### config.mk
export PLATFORM = ihp-sg13g2
export DESIGN_NAME = alu_sequencer
export DESIGN_NICKNAME = d
export VERILOG_FILES = /design/src/rtl/alu_seq_pkg.sv /design/src/rtl/alu.sv /design/src/rtl/alu_sequencer.sv
export SDC_FILE = /design/constraint.sdc
export NUM_CORES = 1
export LEC_CHECK = 0
export BUFFER_PORTS_ARGS = -buffer_cell sg13g2_buf_2
export CAP_MARGIN = 10
export CELL_PAD_IN_SITES_DETAIL_PLACEMENT = 0
export CELL_PAD_IN_SITES_GLOBAL_PLACEMENT = 2
export CORE_MARGIN = 24
export CORE_UTILIZATION = 31
export CTS_CLUSTER_SIZE = 7
export DETAILED_ROUTE_END_ITERATION = 8
export PLACE_DENSITY = 0.78
export SLEW_MARGIN = 25
export SYNTH_ARGS = -nofsm -noshare
export SYNTH_HDL_FRONTEND = slang
export SYNTH_SLANG_ARGS = --single-unit
### constraint.sdc
create_clock -name clk -period 7.1 [get_ports clk]
set_input_delay 2.13 -clock clk [delete_from_list [all_inputs] [get_ports clk]]
set_output_delay 2.13 -clock clk [all_outputs]
set_load 0.02 [all_outputs]
### src/rtl/alu_seq_pkg.sv
// Shared types and constants for the ALU request/response sequencer.
package alu_seq_pkg;

  localparam int DATA_W = 16;

  // Request opcodes. 7 and 9..15 are illegal.
  typedef enum logic [3:0] {
    OP_ADD = 4'd0,
    OP_SUB = 4'd1,
    OP_AND = 4'd2,
    OP_OR  = 4'd3,
    OP_SHL = 4'd4,
    OP_SHR = 4'd5,
    OP_INS = 4'd6,
    OP_MUL = 4'd8
  } op_e;

  // ALU function select.
  typedef enum logic [2:0] {
    F_ADD = 3'd0,
    F_SUB = 3'd1,
    F_AND = 3'd2,
    F_OR  = 3'd3,
    F_SHL = 3'd4,
    F_SHR = 3'd5,
    F_INS = 3'd6,
    F_RSV = 3'd7
  } alu_f_e;

  // Sequencer states.
  typedef enum logic [1:0] {
    IDLE = 2'd0,
    EXEC = 2'd1,
    MUL  = 2'd2,
    RESP = 2'd3
  } state_e;

  // Opcode 7 and everything above MUL have no meaning.
  function automatic logic op_illegal(input logic [3:0] op);
    return (op == 4'd7) || (op > 4'd8);
  endfunction

  // Only add and subtract report a carry.
  function automatic logic op_has_carry(input logic [3:0] op);
    return (op == 4'(OP_ADD)) || (op == 4'(OP_SUB));
  endfunction

endpackage

### src/rtl/alu.sv
// 16-bit single-cycle ALU: add, sub, and, or, shifts by y+1, field insert.
module alu
  import alu_seq_pkg::*;
(
  input  alu_f_e              f,
  input  logic [DATA_W-1:0]   x,
  input  logic [DATA_W-1:0]   y,
  output logic [DATA_W-1:0]   out,
  output logic                carry_out
);

  logic [DATA_W:0] sum;
  logic [DATA_W:0] diff;
  logic [DATA_W:0] sh_amt;

  // Pure combinational function select; shift amounts of 16 or more yield 0.
  always_comb begin
    sum       = {1'b0, x} + {1'b0, y};
    diff      = {1'b0, x} - {1'b0, y};
    sh_amt    = {1'b0, y} + 17'd1;
    out       = '0;
    carry_out = 1'b0;
    case (f)
      F_ADD: begin
        out       = sum[DATA_W-1:0];
        carry_out = sum[DATA_W];
      end
      F_SUB: begin
        out       = diff[DATA_W-1:0];
        carry_out = diff[DATA_W];
      end
      F_AND:   out = x & y;
      F_OR:    out = x | y;
      F_SHL:   out = x << sh_amt;
      F_SHR:   out = x >> sh_amt;
      F_INS:   out = {x[6:0], y[8:0]};
      default: out = '0;
    endcase
  end

endmodule

### src/rtl/alu_sequencer.sv
// Valid/ready front end for the 16-bit ALU. Single-pass ops take one EXEC
// cycle; unsigned multiply runs MUL_STEPS add-and-shift passes through the
// same ALU.
//
// Handshake: a transfer happens on a rising edge where valid && ready.
// req_ready is high only in IDLE; rsp_valid is high only in RESP and the
// response fields hold steady until rsp_ready is seen. Both are state
// decodes with no combinational path from req_valid/rsp_ready.
module alu_sequencer
  import alu_seq_pkg::*;
#(
  parameter int MUL_STEPS = 16
)
(
  input  logic              clk,
  input  logic              rst_n,
  input  logic              req_valid,
  output logic              req_ready,
  input  logic [3:0]        req_op,
  input  logic [DATA_W-1:0] req_a,
  input  logic [DATA_W-1:0] req_b,
  output logic              rsp_valid,
  input  logic              rsp_ready,
  output logic [DATA_W-1:0] rsp_lo,
  output logic [DATA_W-1:0] rsp_hi,
  output logic              rsp_carry,
  output logic              rsp_err,
  output logic              busy
);

  localparam logic [3:0] LAST_STEP = 4'(MUL_STEPS - 1);

  state_e            state_q, state_d;
  logic [3:0]        op_q, op_d;
  logic [DATA_W-1:0] a_q, a_d;
  logic [DATA_W-1:0] b_q, b_d;
  logic [DATA_W-1:0] acc_hi_q, acc_hi_d;
  logic [DATA_W-1:0] mplr_q, mplr_d;
  logic [3:0]        cnt_q, cnt_d;
  logic [DATA_W-1:0] rsp_lo_q, rsp_lo_d;
  logic [DATA_W-1:0] rsp_hi_q, rsp_hi_d;
  logic              rsp_carry_q, rsp_carry_d;
  logic              rsp_err_q, rsp_err_d;
  alu_f_e            alu_f_q, alu_f_d;
  logic [DATA_W-1:0] alu_x_q, alu_x_d;
  logic [DATA_W-1:0] alu_y_q, alu_y_d;

  logic [DATA_W-1:0] alu_out;
  logic              alu_co;
  logic [DATA_W-1:0] step_hi;
  logic [DATA_W-1:0] step_mplr;

  alu u_alu (
    .f         (alu_f_d),
    .x         (alu_x_d),
    .y         (alu_y_d),
    .out       (alu_out),
    .carry_out (alu_co)
  );

  // One multiply step: shift the 17-bit partial sum right into acc_hi and
  // push its LSB into the top of the multiplier register.
  assign step_hi   = {alu_co, alu_out[DATA_W-1:1]};
  assign step_mplr = {alu_out[0], mplr_q[DATA_W-1:1]};

  // Next-state, datapath capture and ALU input steering. ALU inputs hold
  // their last applied values whenever the ALU result is not used.
  always_comb begin
    state_d     = state_q;
    op_d        = op_q;
    a_d         = a_q;
    b_d         = b_q;
    acc_hi_d    = acc_hi_q;
    mplr_d      = mplr_q;
    cnt_d       = cnt_q;
    rsp_lo_d    = rsp_lo_q;
    rsp_hi_d    = rsp_hi_q;
    rsp_carry_d = rsp_carry_q;
    rsp_err_d   = rsp_err_q;
    alu_f_d     = alu_f_q;
    alu_x_d     = alu_x_q;
    alu_y_d     = alu_y_q;
    case (state_q)
      IDLE: begin
        if (req_valid) begin
          op_d = req_op;
          a_d  = req_a;
          b_d  = req_b;
          if (req_op == 4'(OP_MUL)) begin
            acc_hi_d = '0;
            mplr_d   = req_b;
            cnt_d    = '0;
            state_d  = MUL;
          end else begin
            state_d = EXEC;
          end
        end
      end
      EXEC: begin
        if (!op_illegal(op_q)) begin
          alu_f_d = alu_f_e'(op_q[2:0]);
          alu_x_d = a_q;
          alu_y_d = b_q;
        end
        rsp_lo_d    = op_illegal(op_q) ? '0 : alu_out;
        rsp_hi_d    = '0;
        rsp_carry_d = op_has_carry(op_q) & alu_co;
        rsp_err_d   = op_illegal(op_q);
        state_d     = RESP;
      end
      MUL: begin
        alu_f_d  = F_ADD;
        alu_x_d  = acc_hi_q;
        alu_y_d  = mplr_q[0] ? a_q : '0;
        acc_hi_d = step_hi;
        mplr_d   = step_mplr;
        cnt_d    = cnt_q + 4'd1;
        if (cnt_q == LAST_STEP) begin
          rsp_hi_d    = step_hi;
          rsp_lo_d    = step_mplr;
          rsp_carry_d = 1'b0;
          rsp_err_d   = 1'b0;
          state_d     = RESP;
        end
      end
      RESP: begin
        if (rsp_ready) state_d = IDLE;
      end
      default: state_d = IDLE;
    endcase
  end

  // All sequencer state; asynchronous reset drops any in-flight operation.
  always_ff @(posedge clk or negedge rst_n) begin
    if (!rst_n) begin
      state_q     <= IDLE;
      op_q        <= '0;
      a_q         <= '0;
      b_q         <= '0;
      acc_hi_q    <= '0;
      mplr_q      <= '0;
      cnt_q       <= '0;
      rsp_lo_q    <= '0;
      rsp_hi_q    <= '0;
      rsp_carry_q <= 1'b0;
      rsp_err_q   <= 1'b0;
      alu_f_q     <= F_ADD;
      alu_x_q     <= '0;
      alu_y_q     <= '0;
    end else begin
      state_q     <= state_d;
      op_q        <= op_d;
      a_q         <= a_d;
      b_q         <= b_d;
      acc_hi_q    <= acc_hi_d;
      mplr_q      <= mplr_d;
      cnt_q       <= cnt_d;
      rsp_lo_q    <= rsp_lo_d;
      rsp_hi_q    <= rsp_hi_d;
      rsp_carry_q <= rsp_carry_d;
      rsp_err_q   <= rsp_err_d;
      alu_f_q     <= alu_f_d;
      alu_x_q     <= alu_x_d;
      alu_y_q     <= alu_y_d;
    end
  end

  assign req_ready = (state_q == IDLE);
  assign rsp_valid = (state_q == RESP);
  assign busy      = (state_q == EXEC) || (state_q == MUL);
  assign rsp_lo    = rsp_lo_q;
  assign rsp_hi    = rsp_hi_q;
  assign rsp_carry = rsp_carry_q;
  assign rsp_err   = rsp_err_q;

endmodule

### ihp-sg13g2_excerpts/config.mk
# From ihp-sg13g2/config.mk (excerpt)
# A value set with ?= is a default, which the design's own settings replace.
export DONT_USE_CELLS += \
sg13g2_lgcp_1 \
sg13g2_sighold \
sg13g2_slgcp_1 \
sg13g2_dfrbp_2
export MIN_ROUTING_LAYER    ?= Metal2
export MAX_ROUTING_LAYER    ?= Metal5
### ihp-sg13g2_excerpts/tech.lef
# From ihp-sg13g2/lef/sg13g2_tech.lef (excerpt)
LAYER Metal2
  TYPE ROUTING ;
  DIRECTION VERTICAL ;
  PITCH 0.48 ;
  WIDTH 0.20 ;
END Metal2
LAYER Metal3
  TYPE ROUTING ;
  DIRECTION HORIZONTAL ;
  PITCH 0.42 ;
  WIDTH 0.20 ;
END Metal3
LAYER Metal4
  TYPE ROUTING ;
  DIRECTION VERTICAL ;
  PITCH 0.48 ;
  WIDTH 0.20 ;
END Metal4
LAYER Metal5
  TYPE ROUTING ;
  DIRECTION HORIZONTAL ;
  PITCH 0.42 ;
  WIDTH 0.20 ;
END Metal5
# From ihp-sg13g2/lef/sg13g2_stdcell.lef (excerpt)
SITE CoreSite
  CLASS CORE ;
  SIZE 0.48 BY 3.78 ;
END CoreSite
### ihp-sg13g2_excerpts/setRC.tcl
# From ihp-sg13g2/setRC.tcl (excerpt)
# Resistance in kohm and capacitance in pF, per um of wire. Final timing uses extracted values instead.
set_layer_rc -layer Metal2 -resistance 2.53519E-03 -capacitance 1.69121E-04
set_layer_rc -layer Metal3 -resistance 1.54329E-03 -capacitance 1.82832E-04
set_layer_rc -layer Metal4 -resistance 6.31424E-04 -capacitance 1.66454E-04
set_layer_rc -layer Metal5 -resistance 6.84051E-04 -capacitance 8.57431E-05
set_wire_rc -signal -resistance 2.07259E-03 -capacitance 1.73072E-04
set_wire_rc -clock -resistance 2.48603E-03 -capacitance 1.44812E-04
### ihp-sg13g2_excerpts/cells.lib
/* Excerpt of the cell library that the flow read, with its values unchanged. It holds, for a
   selection of cell families, the type with the most total area after synthesis of the first run.
   Some cells of the worst setup path after layout of the first run are included. Delay tables are
   given for some arcs of that path. Where several tables fit an arc's edges, the slowest sets its
   delay; tables that set no delay on this path are left out. The other tables are samples, cut to
   their first index points. Everything else is left out. */
/* ihp-sg13g2/lib/sg13g2_stdcell_typ_1p20V_25C.lib */
library (sg13g2_stdcell_typ_1p20V_25C) {
  delay_model : table_lookup;
  capacitive_load_unit (1,pf);
  leakage_power_unit : "1pW";
  time_unit : "1ns";
  voltage_unit : "1V";
  nom_temperature : 25;
  nom_voltage : 1.2;
  operating_conditions (sg13g2_stdcell_typ_1p20V_25C) {
    process : 1;
    temperature : 25;
    voltage : 1.2;
  }
  power_lut_template (POWER_7x7ds1) {
    variable_1 : input_transition_time;
    variable_2 : total_output_net_capacitance;
  }
  lu_table_template (TIMING_DELAY_7x7ds1) {
    variable_1 : input_net_transition;
    variable_2 : total_output_net_capacitance;
  }
  power_lut_template (passive_POWER_7x1ds1) {
    variable_1 : input_transition_time;
  }
  cell (sg13g2_a221oi_1) {
    area : 14.5152;
    pin (Y) {
      direction : "output";
      function : "!((A1*A2)+(B1*B2)+C1)";
      timing () {
        related_pin : "B1";
        timing_sense : negative_unate;
        timing_type : combinational;
        when : "(A1 * !A2 * B2 * !C1)";
        cell_rise (TIMING_DELAY_7x7ds1) {
          index_1 ("0.0186, 0.0966, 0.174, 0.3294, 0.6408, 1.263, 2.5074");
          index_2 ("0.001, 0.0234, 0.039, 0.0648, 0.108, 0.18, 0.3");
          values ( \
            "0.0954356, 0.296232, 0.433787, 0.660945, 1.04095, 1.67418, 2.72955", \
            "0.122105, 0.32595, 0.464102, 0.691878, 1.0722, 1.70558, 2.76193", \
            "0.141586, 0.351917, 0.490416, 0.718543, 1.0994, 1.73289, 2.78956", \
            "0.169938, 0.40228, 0.54362, 0.772564, 1.15366, 1.78748, 2.84372", \
            "0.207464, 0.48954, 0.64349, 0.881386, 1.26593, 1.90095, 2.95675", \
            "0.254606, 0.618826, 0.801697, 1.06937, 1.4767, 2.12261, 3.17955", \
            "0.323366, 0.80188, 1.03714, 1.36095, 1.83484, 2.5348, 3.6255" \
          );
        }
      }
    }
    pin (A1) {
      direction : "input";
      capacitance : 0.00296655;
    }
    pin (A2) {
      direction : "input";
      capacitance : 0.00300247;
    }
    pin (B1) {
      direction : "input";
      capacitance : 0.00292453;
    }
    pin (B2) {
      direction : "input";
      capacitance : 0.00302059;
    }
    pin (C1) {
      direction : "input";
      capacitance : 0.0028559;
    }
  }
  cell (sg13g2_dfrbpq_1) {
    area : 48.9888;
    cell_leakage_power : 510.516;
    pin (Q) {
      direction : "output";
      function : "IQ";
    }
    pin (CLK) {
      direction : "input";
      capacitance : 0.00276968;
      internal_power () {
        rise_power (passive_POWER_7x1ds1) {
          index_1 ("0.0186, 0.0966, 0.174");
          values ( \
            "0.0110468, 0.0106605, 0.0106869" \
          );
        }
      }
    }
    pin (D) {
      direction : "input";
      capacitance : 0.00141962;
    }
    pin (RESET_B) {
      direction : "input";
      capacitance : 0.00508666;
    }
    ff (IQ,IQN) {
      clear : "RESET_B'";
      clocked_on : "CLK";
      next_state : "D";
    }
  }
  cell (sg13g2_mux2_1) {
    area : 18.144;
    cell_leakage_power : 246.339;
    pin (X) {
      direction : "output";
      function : "(!S*A0)+(S*A1)";
    }
    pin (A0) {
      direction : "input";
      capacitance : 0.00278055;
    }
    pin (A1) {
      direction : "input";
      capacitance : 0.00288461;
    }
    pin (S) {
      direction : "input";
      capacitance : 0.00505031;
    }
  }
  cell (sg13g2_nand2_1) {
    area : 7.2576;
    cell_leakage_power : 81.2456;
    pin (Y) {
      direction : "output";
      function : "!(A*B)";
    }
    pin (A) {
      direction : "input";
      capacitance : 0.00288593;
    }
    pin (B) {
      direction : "input";
      capacitance : 0.00297812;
    }
  }
  cell (sg13g2_nand4_1) {
    area : 10.8864;
    pin (Y) {
      direction : "output";
      function : "!(A*B*C*D)";
      timing () {
        related_pin : "D";
        timing_sense : negative_unate;
        timing_type : combinational;
        cell_fall (TIMING_DELAY_7x7ds1) {
          index_1 ("0.0186, 0.0966, 0.174, 0.3294, 0.6408, 1.263, 2.5074");
          index_2 ("0.001, 0.0234, 0.039, 0.0648, 0.108, 0.18, 0.3");
          values ( \
            "0.0829563, 0.26089, 0.383439, 0.585524, 0.924268, 1.4886, 2.429", \
            "0.108794, 0.289985, 0.412895, 0.615797, 0.954387, 1.51909, 2.45905", \
            "0.1265, 0.313436, 0.436884, 0.639755, 0.978807, 1.54337, 2.48389", \
            "0.15249, 0.354015, 0.480567, 0.684932, 1.02435, 1.58912, 2.53059", \
            "0.187634, 0.422377, 0.557601, 0.77073, 1.11463, 1.68012, 2.62139", \
            "0.228723, 0.531543, 0.685669, 0.918641, 1.28188, 1.86062, 2.80524", \
            "0.284925, 0.693449, 0.885356, 1.15815, 1.56272, 2.18255, 3.1595" \
          );
        }
      }
    }
    pin (A) {
      direction : "input";
      capacitance : 0.00287103;
    }
    pin (B) {
      direction : "input";
      capacitance : 0.00301034;
    }
    pin (C) {
      direction : "input";
      capacitance : 0.00302907;
    }
    pin (D) {
      direction : "input";
      capacitance : 0.00299934;
    }
  }
  cell (sg13g2_o21ai_1) {
    area : 9.072;
    cell_leakage_power : 126.64;
    pin (Y) {
      direction : "output";
      function : "!((A1+A2)*B1)";
      internal_power () {
        related_pin : "B1";
        rise_power (POWER_7x7ds1) {
          index_1 ("0.0186, 0.0966");
          index_2 ("0.001, 0.0234");
          values ( \
            "0.00172614, 0.00224959", \
            "0.00156982, 0.00200902" \
          );
        }
      }
    }
    pin (A1) {
      direction : "input";
      capacitance : 0.00337155;
    }
    pin (A2) {
      direction : "input";
      capacitance : 0.0033406;
    }
    pin (B1) {
      direction : "input";
      capacitance : 0.00320963;
    }
  }
}
* Yosys cells after proc, flatten, opt, wreduce, memory -nomap -nowiden
Index checks and enable logic that the tools add are counted.
** Operators by class
- Reduce and logical (&&, ||, !) cells :: 12
- $mul :: 0
- Bitwise gates (word level) :: 3
- Eq/ne operators :: 17
- Divide/modulo/power cells :: 0
- Mux-type cells :: 31
- Shifts and indexed selects :: 2
- $lt $le $gt $ge :: 1
- $add $sub $neg :: 4
** Operators with widths (count)
- $pmux 16 s2 :: 6
- $mux 16 :: 10
- $pmux 16 s7 :: 1
- $add 16x1->17 const B :: 1
- $add 16x16->17 :: 1
- $shl 16x17->16 :: 1
- $shr 16x17->16 :: 1
- $sub 16x16->17 :: 1
- $and 16x16->16 :: 1
- $or 16x16->16 :: 1
- $eq 3x3->1 const B :: 3
- $eq 4x4->1 const B :: 2
- $mux 2 :: 4
- $mux 4 :: 2
- $pmux 2 s4 :: 1
- $pmux 4 s2 :: 1
- $eq 3x2->1 const B :: 2
- $pmux 1 s2 :: 3
- $pmux 3 s2 :: 1
- $reduce_and 3->1 :: 2
- $add 4x1->4 const B :: 1
- $eq 2x2->1 const B :: 2
- $eq 4x1->1 const B :: 1
- $eq 4x3->1 const B :: 1
- other kinds (14) :: 20
** Storage, ports and cells
- Memories :: 0
- Register bits :: 143
- Bits in writable memories :: 0
- Latch bits :: 0
- Memory bits (read-only) :: 0
- Bits of input ports :: 40
- Output and inout port bits :: 37
- Logic and storage cells :: 84

* Depth between registers and ports, before layout
Gate-level depths: netlist of the first run.
- Depth in word-level cells :: 9
- Mapped depth :: 22
- Gate-level depth less buffers :: 15

* Cells and area by module
A second synthesis of the first run with hierarchy kept.
** Unflattened totals
- Cells, all modules :: 1238
- Area, all modules :: 17906.2 sq um
** Modules (own cells, without submodules)
- alu_sequencer :: seq. area each 7005.4 sq um, times used 1, area each 11391.4 sq um, cells each 558
- alu :: seq. area each 0.0 sq um, times used 1, area each 6514.8 sq um, cells each 680

* Worst setup path before layout of the first run
OpenSTA, ideal clock, no wires.
- Kind :: input to register
- Start point :: input req_op[1]
- End point :: register mplr_q[10]
- Data arrival time :: 2.976 ns
- Path slack :: 3.996 ns
- Setup time :: 0.128 ns
- Buffers on the path :: 2
- Stages :: 8
- Required time :: 6.972 ns
- Cell sequence :: nand2b_1 nor4_1 and2_1 buf_1 buf_1 and2_1 a21oi_1 o21ai_1
** On the way
- Longest elaborated chain between the ends :: 3
** Ends and longest elaborated chain
- start: declaration :: line alu_sequencer.sv:19 : input logic [3:0] req_op,
- $eq 4x4->1 :: line alu_sequencer.sv:89 : if (req_op == 4'(OP_MUL)) begin
- $ne 2x1->1 (no source line)
- $reduce_and 3->1 (no source line)
- end signal: assignment :: line alu_sequencer.sv:156 : mplr_q <= mplr_d;
- end: declaration :: line alu_sequencer.sv:38 : logic [DATA_W-1:0] mplr_q, mplr_d;
No other way between the ends.
A chain may end at the register's enable or synchronous reset.

* Worst setup path after layout of the first run
- Start point :: register op_q[1]
- End point :: register rsp_lo_q[8], in the netlist rsp_lo[8]
** On the way
- Longest elaborated chain between the ends :: 9
- Elaborated cells between the ends (all ways) :: 26
- Classes of those cells :: add/sub: 3; order compare: 1; eq/ne: 7; shift: 2; mux: 9; bitwise: 2; reduce/logical: 2
** Ends and longest elaborated chain
- start: declaration :: line alu_sequencer.sv:34 : logic [3:0] op_q, op_d;
- start signal: assignment :: line alu_sequencer.sv:152 : op_q <= op_d;
- $gt 4x4->1 / $eq 4x3->1 (equally long branches) :: line alu_seq_pkg.sv:40 : return (op == 4'd7) || (op > 4'd8);
- $logic_or 1x1->1 :: line alu_seq_pkg.sv:40
- $mux 16 :: line alu_sequencer.sv:100 : if (!op_illegal(op_q)) begin
- $pmux 16 s2 :: line alu_sequencer.sv:83 : case (state_q)
- $add 16x1->17 :: line alu.sv:20 : sh_amt = {1'b0, y} + 17'd1;
- $shr 16x17->16 / $shl 16x17->16 (equally long branches) :: line alu.sv:35, alu.sv:34
- $pmux 16 s7 :: line alu.sv:23 : case (f)
- $mux 16 * :: line alu_sequencer.sv:105 : rsp_lo_d = op_illegal(op_q) ? '0 : alu_out;
- $pmux 16 s2 * :: line alu_sequencer.sv:83
- end signal: assignment :: line alu_sequencer.sv:158 : rsp_lo_q <= rsp_lo_d;
- end: declaration :: line alu_sequencer.sv:40 : logic [DATA_W-1:0] rsp_lo_q, rsp_lo_d;
Mark *: on every way between the ends. The rest lies on a longest branch, timed or not.

* The excerpt's cells in the synthesized netlist of the first run
** Instances and area
- dfrbpq_1 :: count 143, total area 7005.4 sq um
- o21ai_1 :: count 129, total area 1170.3 sq um
- nand2_1 :: count 154, total area 1117.7 sq um
- mux2_1 :: count 54, total area 979.8 sq um
- a221oi_1 :: count 60, total area 870.9 sq um
- nand4_1 :: count 47, total area 511.7 sq um
- types not in the excerpt (33) :: count 718, total area 7163.0 sq um
- all cells :: count 1305, total area 18818.7 sq um

* Worst setup path after layout of the first run, arc by arc
With extracted wires. A load is pins plus wire; the timer also models wire resistance, so a delay can differ from the table's value at that load.
** Launch
- Kind :: register to register
- Clock arrival at the launching flip-flop :: 0.3723 ns
** Arc by arc
- dfrbpq_1 :: pins CLK->Q, transitions rise->fall, wire delay to the input 0.0000 ns, input slew 0.0295 ns, load capacitance 0.0264 pF, cell delay 0.2208 ns, arrival at the output 0.5932 ns
- o21ai_1 :: pins A1->Y, transitions fall->rise, wire delay to the input 0.0004 ns, input slew 0.0868 ns, load capacitance 0.0207 pF, cell delay 0.2325 ns, arrival at the output 0.8260 ns
- buf_1 :: pins A->X, transitions rise->rise, wire delay to the input 0.0001 ns, input slew 0.2323 ns, load capacitance 0.0348 pF, cell delay 0.2142 ns, arrival at the output 1.0403 ns
- a21o_1 :: pins A2->X, transitions rise->rise, wire delay to the input 0.0002 ns, input slew 0.1480 ns, load capacitance 0.0407 pF, cell delay 0.2543 ns, arrival at the output 1.2947 ns
- a21oi_1 :: pins A2->Y, transitions rise->fall, wire delay to the input 0.0007 ns, input slew 0.1728 ns, load capacitance 0.0363 pF, cell delay 0.2626 ns, arrival at the output 1.5579 ns
- buf_1 :: pins A->X, transitions fall->fall, wire delay to the input 0.0006 ns, input slew 0.2278 ns, load capacitance 0.0366 pF, cell delay 0.2038 ns, arrival at the output 1.7624 ns
- a221oi_1 :: pins B1->Y, transitions fall->rise, wire delay to the input 0.0002 ns, input slew 0.1201 ns, load capacitance 0.0656 pF, cell delay 0.7055 ns, arrival at the output 2.4681 ns
- a21o_1 :: pins B1->X, transitions rise->rise, wire delay to the input 0.0028 ns, input slew 0.8571 ns, load capacitance 0.0040 pF, cell delay 0.2082 ns, arrival at the output 2.6790 ns
- or4_1 :: pins D->X, transitions rise->rise, wire delay to the input 0.0000 ns, input slew 0.0588 ns, load capacitance 0.0037 pF, cell delay 0.0847 ns, arrival at the output 2.7638 ns
- nand4_1 :: pins C->Y, transitions rise->fall, wire delay to the input 0.0000 ns, input slew 0.0364 ns, load capacitance 0.0351 pF, cell delay 0.3554 ns, arrival at the output 3.1192 ns
- o21ai_1 :: pins A2->Y, transitions fall->rise, wire delay to the input 0.0006 ns, input slew 0.4027 ns, load capacitance 0.0114 pF, cell delay 0.2544 ns, arrival at the output 3.3742 ns
- nand3_1 :: pins C->Y, transitions rise->fall, wire delay to the input 0.0001 ns, input slew 0.1968 ns, load capacitance 0.0077 pF, cell delay 0.1494 ns, arrival at the output 3.5237 ns
- a21o_1 :: pins A2->X, transitions fall->fall, wire delay to the input 0.0001 ns, input slew 0.1092 ns, load capacitance 0.0256 pF, cell delay 0.2056 ns, arrival at the output 3.7293 ns
- xor2_1 :: pins B->X, transitions fall->fall, wire delay to the input 0.0006 ns, input slew 0.0916 ns, load capacitance 0.0081 pF, cell delay 0.1298 ns, arrival at the output 3.8597 ns
- nand2_1 :: pins B->Y, transitions fall->rise, wire delay to the input 0.0001 ns, input slew 0.0810 ns, load capacitance 0.0038 pF, cell delay 0.0568 ns, arrival at the output 3.9166 ns
- nand4_1 :: pins D->Y, transitions rise->fall, wire delay to the input 0.0000 ns, input slew 0.0523 ns, load capacitance 0.0465 pF, cell delay 0.4539 ns, arrival at the output 4.3706 ns
- a21o_1 :: pins A2->X, transitions fall->fall, wire delay to the input 0.0018 ns, input slew 0.5318 ns, load capacitance 0.0030 pF, cell delay 0.2209 ns, arrival at the output 4.5933 ns
** End of the path
- Data arrival time :: 4.5933 ns
- Required time :: 7.3558 ns
- Path slack :: 2.7625 ns

==> flow_metrics.py, run 1 <==
metrics = {
    "yosys": {
        "yosysTopAreaCell": "dfrbpq_1",
        "synth.distinct_cells": 39,
        "synth_top_area_share": 0.372,
        "ys_warn_count": 1,
        "synth_seq_cells": 143,
        "syn-cell-area_um2": 18800,
        "synth_area_leaders": "dfrbpq_1 (37%), o21ai_1 (6.2%), nand2_1 (5.9%), mux2_1 (5.2%), a221oi_1 (4.6%)",
        "synth_cells": 1305,
        "seq_area_frac_synth": 0.372,
        "synth_most_common_cell": "nand2_1",
        "avgSynthCellArea_um2": 14.4,
        "synthFlopType": "dfrbpq_1",
        "synth_nets": 1345,
        "synth_common_cells": "nand2_1 (154), dfrbpq_1 (143), o21ai_1 (129), buf_1 (89), nor2_1 (84)",
    },
    "critical_path": {
        "crit_chain": "o21ai_1, buf_1, a21o_1, a21oi_1, buf_1, a221oi_1, a21o_1, or4_1, nand4_1, o21ai_1, nand3_1, a21o_1, xor2_1, nand2_1, nand4_1, a21o_1",
        "r2r-start": "op_q[1]",
        "slowest_delay_ns": 0.71,
        "worstPathRequired_ns": 7.36,
        "r2r_end": "rsp_lo[8]",
        "cp-end-kind": "register",
        "cp.arrival_ns": 4.59,
        "critPathMaxFanout": 8,
        "cp_common_cell": "a21o_1",
        "startpoint_type": "register",
        "reg2reg_depth": 16,
        "worstSetupPathType": "reg2reg",
        "slowest_stage": "a221oi_1",
        "reg2reg_slack_ns": 2.76,
    },
    "min_path": {
        "hp-class": "reg2reg",
        "hold_path_end": "rsp_lo[5]",
        "hold_start": "rsp_lo[5]",
        "min_path_cells": 2,
    },
    "grt": {
        "antenna_found_initial": 0,
        "busiest_layer": "Metal2",
        "metal4_usage": 0.00289,
        "grt_util_metal3": 0.138,
        "grt_use_metal2": 0.203,
        "grt-ovfl-total": 0,
        "track_usage": 0.0844,
        "grt_max_degree": 17,
        "grt_pass1_vias": 10700,
        "grt_first_pass_wirelength_um": 82200,
    },
    "cells_and_area": {
        "nets": 1480,
        "diodes": 0,
        "drive_above_1_share": 0.0929,
        "finalInstanceArea_um2": 20900,
        "syn2layout_area_growth_pct": 11.1,
    },
    "sta": {
        "rsz0062_at_grt": "false",
        "clock.fmax_mhz": 231,
        "slew_violations": 0,
        "whs_ns": 0.281,
        "slew_headroom": 0.658,
        "finalCriticalPeriod_ns": 4.34,
        "hold_viol": 0,
        "drv_fanout": 1,
        "fin_worst_skew_ns": 0.0209,
        "fin_crit_sh": 0.611,
        "setup_tns_ns": 0,
        "tightest_slew_ns": 0.857,
        "finalSetupViolations": 0,
    },
    "run": {
        "maxCapViolCount": 0,
    },
    "cts": {
        "clk_path_buf_depth": 3,
        "clk_pin_slew_ns": 0.03,
        "cts_setup_buffers": 0,
        "cts_hold_buf": 0,
        "clk_latency_ns": 0.38,
        "cts.sinks": 143,
        "cts_resized": 0,
        "root_buffer": "buf_8",
        "htreeDepth": 5,
        "cts_tree": "done",
        "numCtsBuffers": 49,
    },
    "drt": {
        "drc": 0,
        "drtPass1Iterations": 5,
        "viasPerCell": 7.53,
        "first_iter_violations": 778,
        "postRouteAntennaNets": 0,
        "wl_per_cell_um": 38.9,
        "detail_route.wirelength_um": 56600,
        "vias": 10900,
    },
    "die": {
        "rows": 64,
        "dieArea_um2": 86700,
        "die_y_um": 294,
        "initial_core_util": 0.316,
        "design.core.area_um2": 59600,
        "die_x_um": 294,
        "tap_cells": 0,
        "top_level_ports": 77,
    },
    "placement": {
        "gp_congestion": 0.527,
        "dpl-instance-area_um2": 19300,
        "dp_hpwl_um": 45600,
        "port_buffers": 76,
    },
    "run_status": {
        "violations": "max-fanout violations",
        "status": "finished, violations left",
    },
}
-- per-stage QoR --
stage	setup WS (ns)	instances	utilization
after floorplan	4.00	1305	-
after global placement	2.89	1389	0.324
after detailed placement	2.88	1389	0.324
after CTS	2.86	1453	0.351
after global routing	2.54	1453	0.351
final	2.76	1453	0.351
-- cell usage in the layout (no fill, tap or decap) --
| cell | instances |
|---|---|
| nand4_1 | 47 |
| xnor2_1 | 21 |
| and4_1 | 15 |
| nand2b_1 | 16 |
| a22oi_1 | 54 |
| a21o_1 | 31 |
| mux2_1 | 54 |
| buf_1 | 136 |
| nor4_2 | 1 |
| nand3_1 | 52 |
| buf_8 | 33 |
| dfrbpq_1 | 143 |
| or4_1 | 7 |
| and2_1 | 71 |
| nor3_1 | 20 |
| a21o_2 | 1 |
| nor2b_1 | 10 |
| nand2_2 | 2 |
| inv_2 | 2 |
| nand3b_1 | 3 |
| xor2_1 | 7 |
| nor2b_2 | 1 |
| nor2_1 | 84 |
| buf_16 | 16 |
| mux4_1 | 13 |
| o21ai_1 | 129 |
| a21oi_2 | 1 |
| or2_1 | 17 |
| nor4_1 | 9 |
| inv_1 | 71 |
| a21oi_1 | 75 |
| a221oi_1 | 60 |
| and3_1 | 16 |
| or3_1 | 3 |
| buf_2 | 76 |
| nor3_2 | 1 |
| nand2_1 | 154 |
| or3_2 | 1 |
-- worst max-delay path by stage --
stage | startpoint | end | slack, ns | cells after the start
2_1_floorplan | req_op[1] | mplr_q[10] | 4.00 | 8
3_3_place_gp | op_q[1] | rsp_lo[8] | 2.89 | 16
3_5_place_dp | op_q[1] | rsp_lo[8] | 2.88 | 16
4_1_cts | op_q[1] | rsp_lo[8] | 2.86 | 16
5_1_grt | op_q[1] | acc_hi_q[7] | 2.54 | 16
6_report | op_q[1] | rsp_lo[8] | 2.76 | 16
-- layer usage --
| metal | share of wire | routed length [µm] |
|---|---|---|
| Metal2 | 0.48 | 27100 |
| Metal3 | 0.46 | 26000 |
| Metal4 | 0.061 | 3480 |
| Metal5 | 0.00057 | 32 |
-- registers in the layout, indices dropped and copies added, names as in the netlist --
name       cells
a_q           16
acc_hi_q      16
alu_x_q       16
alu_y_q       16
b_q           16
mplr_q        16
rsp_hi        16
rsp_lo        16
cnt_q          4
op_q           4
alu_f_q        3
state_q        2
rsp_carry      1
rsp_err        1
-- worst max-delay path: cells and delay by family, from the launching register on --
family | cells | cell delay (ns)
compound gates | 8 | 2.34
simple gates | 5 | 1.10
buf+inv | 2 | 0.41
flops | 1 | 0.22
xor+xnor | 1 | 0.13
-- cell families after synthesis --
family | after synthesis | share of synthesized area
mux | 67 | 0.0784
buf+inv | 186 | 0.0793
xor+xnor | 28 | 0.0216
compound gates | 351 | 0.198
flops | 143 | 0.372
simple gates | 530 | 0.250
-- final cells by class --
cell class	count	area, µm²
clock buffers	49	1500
inverters	58	319
repair buffers	212	1680
flip-flops and latches	143	7010
fillers	3915	38700
clock inverters	15	81.6
multi-input cells	976	10300
Power of run 1 is left out: the tool's default activity adds up to more than one toggle a clock period on the data nets, which glitch-free logic cannot reach.
==> inputs of run 2 (changes only) <==
Settings changed: PLACE_DENSITY 0.78 to 0.8.
Clock period 7.1 ns to 3.9 ns, I/O delays scaled along.
==> flow_metrics.py, run 2 (same netlist as run 1, synthesis figures left out) <==
metrics = {
    "sta": {
        "finalCriticalPeriod_ns": 3.62,
        "finalSetupViolations": 0,
        "setup_tns_ns": 0,
        "tightest_slew_ns": 0.628,
        "hold_viol": 0,
        "slew_headroom": 0.749,
        "clock.fmax_mhz": 277,
        "rsz0062_at_grt": "false",
        "drv_fanout": 1,
        "fin_crit_sh": 0.927,
        "fin_worst_skew_ns": 0.0184,
        "slew_violations": 0,
    },
    "critical_path": {
        "startpoint_type": "register",
        "crit_chain": "o21ai_1, buf_2, nand3_1, buf_4, buf_1, nand4_1, nor2b_1, inv_1, buf_1, nor2_1, or4_1, nand4_1, buf_1, a221oi_1, nor2_1, a21oi_1, nor4_1, a221oi_1, nor2_1, o21ai_1",
        "cp.arrival_ns": 3.85,
        "slowest_stage": "a221oi_1",
        "slowest_delay_ns": 0.30,
        "worstSetupPathType": "reg2reg",
        "cp-end-kind": "register",
        "critPathBufInv": 6,
        "worstPathRequired_ns": 4.14,
        "crit_family": "simple AND/OR/NAND/NOR gates",
        "critPathMaxFanout": 8,
    },
    "cells_and_area": {
        "regArea_um2": 7010,
        "fill_cells": 3924,
        "multi_input_area_um2": 10300,
        "drive_above_1_share": 0.101,
        "finalInstanceArea_um2": 21200,
        "final_common_cell": "nand2_1",
        "diodes": 0,
        "syn2layout_area_growth_pct": 12.5,
        "nets": 1509,
        "layout_common_cells": "nand2_1 (154), buf_1 (151), dfrbpq_1 (143), o21ai_1 (129), buf_2 (87)",
    },
    "placement": {
        "gp_congestion": 0.535,
        "port_buffers": 76,
        "dpl-instance-area_um2": 19500,
        "dp_hpwl_um": 44600,
    },
    "die": {
        "initial_core_util": 0.316,
        "die_y_um": 294,
        "dieArea_um2": 86700,
        "rows": 64,
        "die_x_um": 294,
        "top_level_ports": 77,
        "design.core.area_um2": 59600,
        "tap_cells": 0,
    },
    "cts": {
        "numCtsBuffers": 49,
        "root_buffer": "buf_8",
        "htreeDepth": 5,
        "clk_latency_ns": 0.38,
        "cts.sinks": 143,
        "clk_pin_slew_ns": 0.03,
        "cts_hold_buf": 0,
        "cts_tree": "done",
        "clk_path_buf_depth": 3,
    },
    "run": {
        "maxCapViolCount": 0,
    },
    "drt": {
        "drtPass1Iterations": 4,
        "detail_route.wirelength_um": 55500,
        "first_iter_violations": 790,
        "vias": 10700,
        "drc": 0,
        "wl_per_cell_um": 37.4,
        "postRouteAntennaNets": 0,
        "viasPerCell": 7.25,
    },
    "min_path": {
        "hp-class": "reg2reg",
    },
    "grt": {
        "grt_first_pass_wirelength_um": 81100,
        "grt_pass1_vias": 10600,
        "antenna_found_initial": 0,
        "grt_max_degree": 17,
        "grt-ovfl-total": 0,
        "track_usage": 0.0830,
    },
    "run_status": {
        "status": "finished, violations left",
        "violations": "max-fanout violations",
    },
}
-- run 2: cell types whose count changed in the layout (fill, tap and decap cells not counted) --
cell,before,now
a21oi_1,75,74
a21oi_2,1,2
buf_1,136,151
buf_2,76,87
buf_4,0,3
-- run 2: worst reg2reg max path, stage delays in order (launching register included) --
cell and delay, ns:
dfrbpq_1 0.23, o21ai_1 0.24, buf_2 0.19, nand3_1 0.10, buf_4 0.11, buf_1 0.08
nand4_1 0.05, nor2b_1 0.16, inv_1 0.07, buf_1 0.19, nor2_1 0.21, or4_1 0.16
nand4_1 0.19, buf_1 0.16, a221oi_1 0.30, nor2_1 0.19, a21oi_1 0.20, nor4_1 0.10
a221oi_1 0.29, nor2_1 0.16, o21ai_1 0.11
-- run 2: final timing paths --
kind / from / endpoint / slack [ns] / cells past startpoint
setup / recovery: op_q[1] / rsp_hi[13] / 0.28 / 20
hold / removal: acc_hi_q[15] / acc_hi_q[15] / 0.28 / 2
setup reg to reg: op_q[1] / rsp_hi[13] / 0.28 / 20
hold reg to reg: acc_hi_q[15] / acc_hi_q[15] / 0.28 / 2
max in group asynchronous: rst_n / mplr_q[10] / 2.03 / 4
min in group asynchronous: rst_n / acc_hi_q[1] / 1.08 / 1
-- run 2: timing repair --
action	CTS	global route
setup buffers	0	7
endpoints found under the hold margin	0	0
setup endpoints to repair	0	12
resized for setup	0	1
-- run 2: layout make-up --
cell class                 count  share of cell area
multi-input combinational    976               0.488
timing repair buffer         241              0.0911
clock inverter                15             0.00386
inverter                      58              0.0151
sequential                   143               0.331
clock buffer                  49              0.0711
-- run 2: metal layers --
layer / vias to the layer above / GRT usage / wire [µm]
Metal2: 5200 / 0.199 / 27000
Metal5: - / 0 / 26
Metal1: 5145 / - / -
Metal3: 399 / 0.135 / 25300
Metal4: 5 / 0.00498 / 3140
-- run 2: per-stage QoR --
stage | instances | worst slack [ns] | hold WS, ns | util
2_1_floorplan | 1305 | 1.33 | 0.263 | -
3_3_place_gp | 1411 | 0.336 | 0.271 | 0.327
3_5_place_dp | 1411 | 0.227 | 0.278 | 0.327
4_1_cts | 1475 | 0.196 | 0.285 | 0.354
5_1_grt | 1482 | 0.0678 | 0.303 | 0.355
6_report | 1482 | 0.284 | 0.280 | 0.355
Power of run 2 is left out for the same reason.
==> inputs of run 3 (changes only) <==
Settings changed: PLACE_DENSITY 0.8 to 0.78.
Clock period 3.9 ns to 4.6 ns, I/O delays scaled along.
==> flow_metrics.py, run 3 (same netlist as run 1, synthesis figures left out) <==
metrics = {
    "grt": {
        "antenna_found_initial": 0,
        "grt_pass1_vias": 10800,
        "grt_max_degree": 17,
        "grt_first_pass_wirelength_um": 82300,
        "grt-ovfl-total": 0,
        "track_usage": 0.0842,
    },
    "critical_path": {
        "reg2reg_depth": 18,
        "cp-end-kind": "register",
        "critPathMaxFanout": 8,
        "slowest_delay_ns": 0.41,
        "critPathBufInv": 4,
        "reg2reg_slack_ns": 0.56,
        "startpoint_type": "register",
        "r2r_end": "rsp_lo[8]",
        "worstPathRequired_ns": 4.86,
        "worstSetupPathType": "reg2reg",
        "crit_family": "simple AND/OR/NAND/NOR gates",
        "crit_chain": "a21oi_1, buf_1, buf_1, nand3_1, nand3_1, nor2b_1, inv_1, a221oi_1, or4_1, nand4_1, buf_1, o21ai_1, nand3_1, a21o_1, xor2_1, nand2_1, nand4_1, a21o_1",
        "slowest_stage": "nand4_1",
        "r2r-start": "op_q[1]",
        "cp.arrival_ns": 4.30,
    },
    "die": {
        "top_level_ports": 77,
        "rows": 64,
        "initial_core_util": 0.316,
        "die_x_um": 294,
        "dieArea_um2": 86700,
        "design.core.area_um2": 59600,
        "die_y_um": 294,
        "tap_cells": 0,
    },
    "min_path": {
        "hp-class": "reg2reg",
        "min_path_cells": 2,
        "hold_path_end": "rsp_lo[5]",
        "hold_start": "rsp_lo[5]",
    },
    "drt": {
        "detail_route.wirelength_um": 56200,
        "vias": 10900,
        "wl_per_cell_um": 38.4,
        "viasPerCell": 7.43,
        "postRouteAntennaNets": 0,
        "first_iter_violations": 894,
        "drtPass1Iterations": 4,
        "drc": 0,
    },
    "cells_and_area": {
        "layout_common_cells": "nand2_1 (154), buf_1 (147), dfrbpq_1 (143), o21ai_1 (129), nor2_1 (84)",
        "fill_cells": 3940,
        "final_common_cell": "nand2_1",
        "syn2layout_area_growth_pct": 11.6,
        "finalInstanceArea_um2": 21000,
        "nets": 1492,
        "drive_above_1_share": 0.0928,
        "diodes": 0,
    },
    "cts": {
        "numCtsBuffers": 49,
        "clk_latency_ns": 0.38,
        "clk_path_buf_depth": 3,
        "root_buffer": "buf_8",
        "cts_hold_buf": 0,
        "htreeDepth": 5,
        "cts_resized": 0,
        "clk_pin_slew_ns": 0.03,
        "cts_tree": "done",
        "cts_setup_buffers": 0,
        "cts.sinks": 143,
    },
    "sta": {
        "tightest_slew_ns": 0.655,
        "slew_headroom": 0.739,
        "finalSetupViolations": 0,
        "setup_tns_ns": 0,
        "hold_viol": 0,
        "slew_violations": 0,
        "drv_fanout": 1,
        "finalCriticalPeriod_ns": 4.04,
        "rsz0062_at_grt": "false",
        "fin_worst_skew_ns": 0.0221,
        "fin_crit_sh": 0.879,
        "clock.fmax_mhz": 247,
    },
    "placement": {
        "port_buffers": 76,
        "dpl-instance-area_um2": 19400,
        "gp_congestion": 0.527,
        "dp_hpwl_um": 45100,
    },
    "run": {
        "maxCapViolCount": 0,
    },
    "run_status": {
        "status": "finished, violations left",
        "violations": "max-fanout violations",
    },
}
run 3: metal layers:
| layer | GRT usage | up-vias | routed length, µm |
|---|---|---|---|
| Metal1 | - | 5114 | - |
| Metal2 | 0.202 | 5292 | 27000 |
| Metal4 | 0.00338 | 11 | 3430 |
| Metal3 | 0.138 | 473 | 25800 |
| Metal5 | 0.000200 | - | 63 |
run 3: stage by stage:
stage / hold WS, ns / instances / util / setup WS, ns
2_1_floorplan: 0.263 / 1305 / - / 2.03
3_3_place_gp: 0.275 / 1401 / 0.326 / 0.682
3_5_place_dp: 0.279 / 1401 / 0.326 / 0.657
4_1_cts: 0.286 / 1465 / 0.353 / 0.619
5_1_grt: 0.300 / 1465 / 0.353 / 0.234
6_report: 0.280 / 1465 / 0.353 / 0.555
run 3: worst max-delay path by stage:
stage,slack [ns],startpoint,depth (start not counted),endpoint
after floorplan,2.03,op_q[1],19,rsp_lo[0]
after global placement,0.68,op_q[1],17,rsp_lo[8]
after detailed placement,0.66,op_q[1],17,rsp_lo[8]
after CTS,0.62,op_q[1],17,rsp_lo[8]
after global routing,0.23,op_q[1],17,acc_hi_q[7]
final,0.56,op_q[1],18,rsp_lo[8]
run 3: tightest hold or removal path, stage by stage (launching register included):
cell and delay [ns]:
dfrbpq_1 0.17, nand2_1 0.04, o21ai_1 0.04
run 3: cell type report:
| type | count | area, µm² | share of cell area |
|---|---|---|---|
| Clock inverter | 15 | 81.6 | 0.00389 |
| Sequential cell | 143 | 7010 | 0.334 |
| Multi-Input combinational cell | 976 | 10300 | 0.491 |
| Inverter | 58 | 319 | 0.0152 |
| Timing Repair Buffer | 224 | 1770 | 0.0843 |
| Clock buffer | 49 | 1500 | 0.0716 |
Power of run 3 is left out for the same reason.
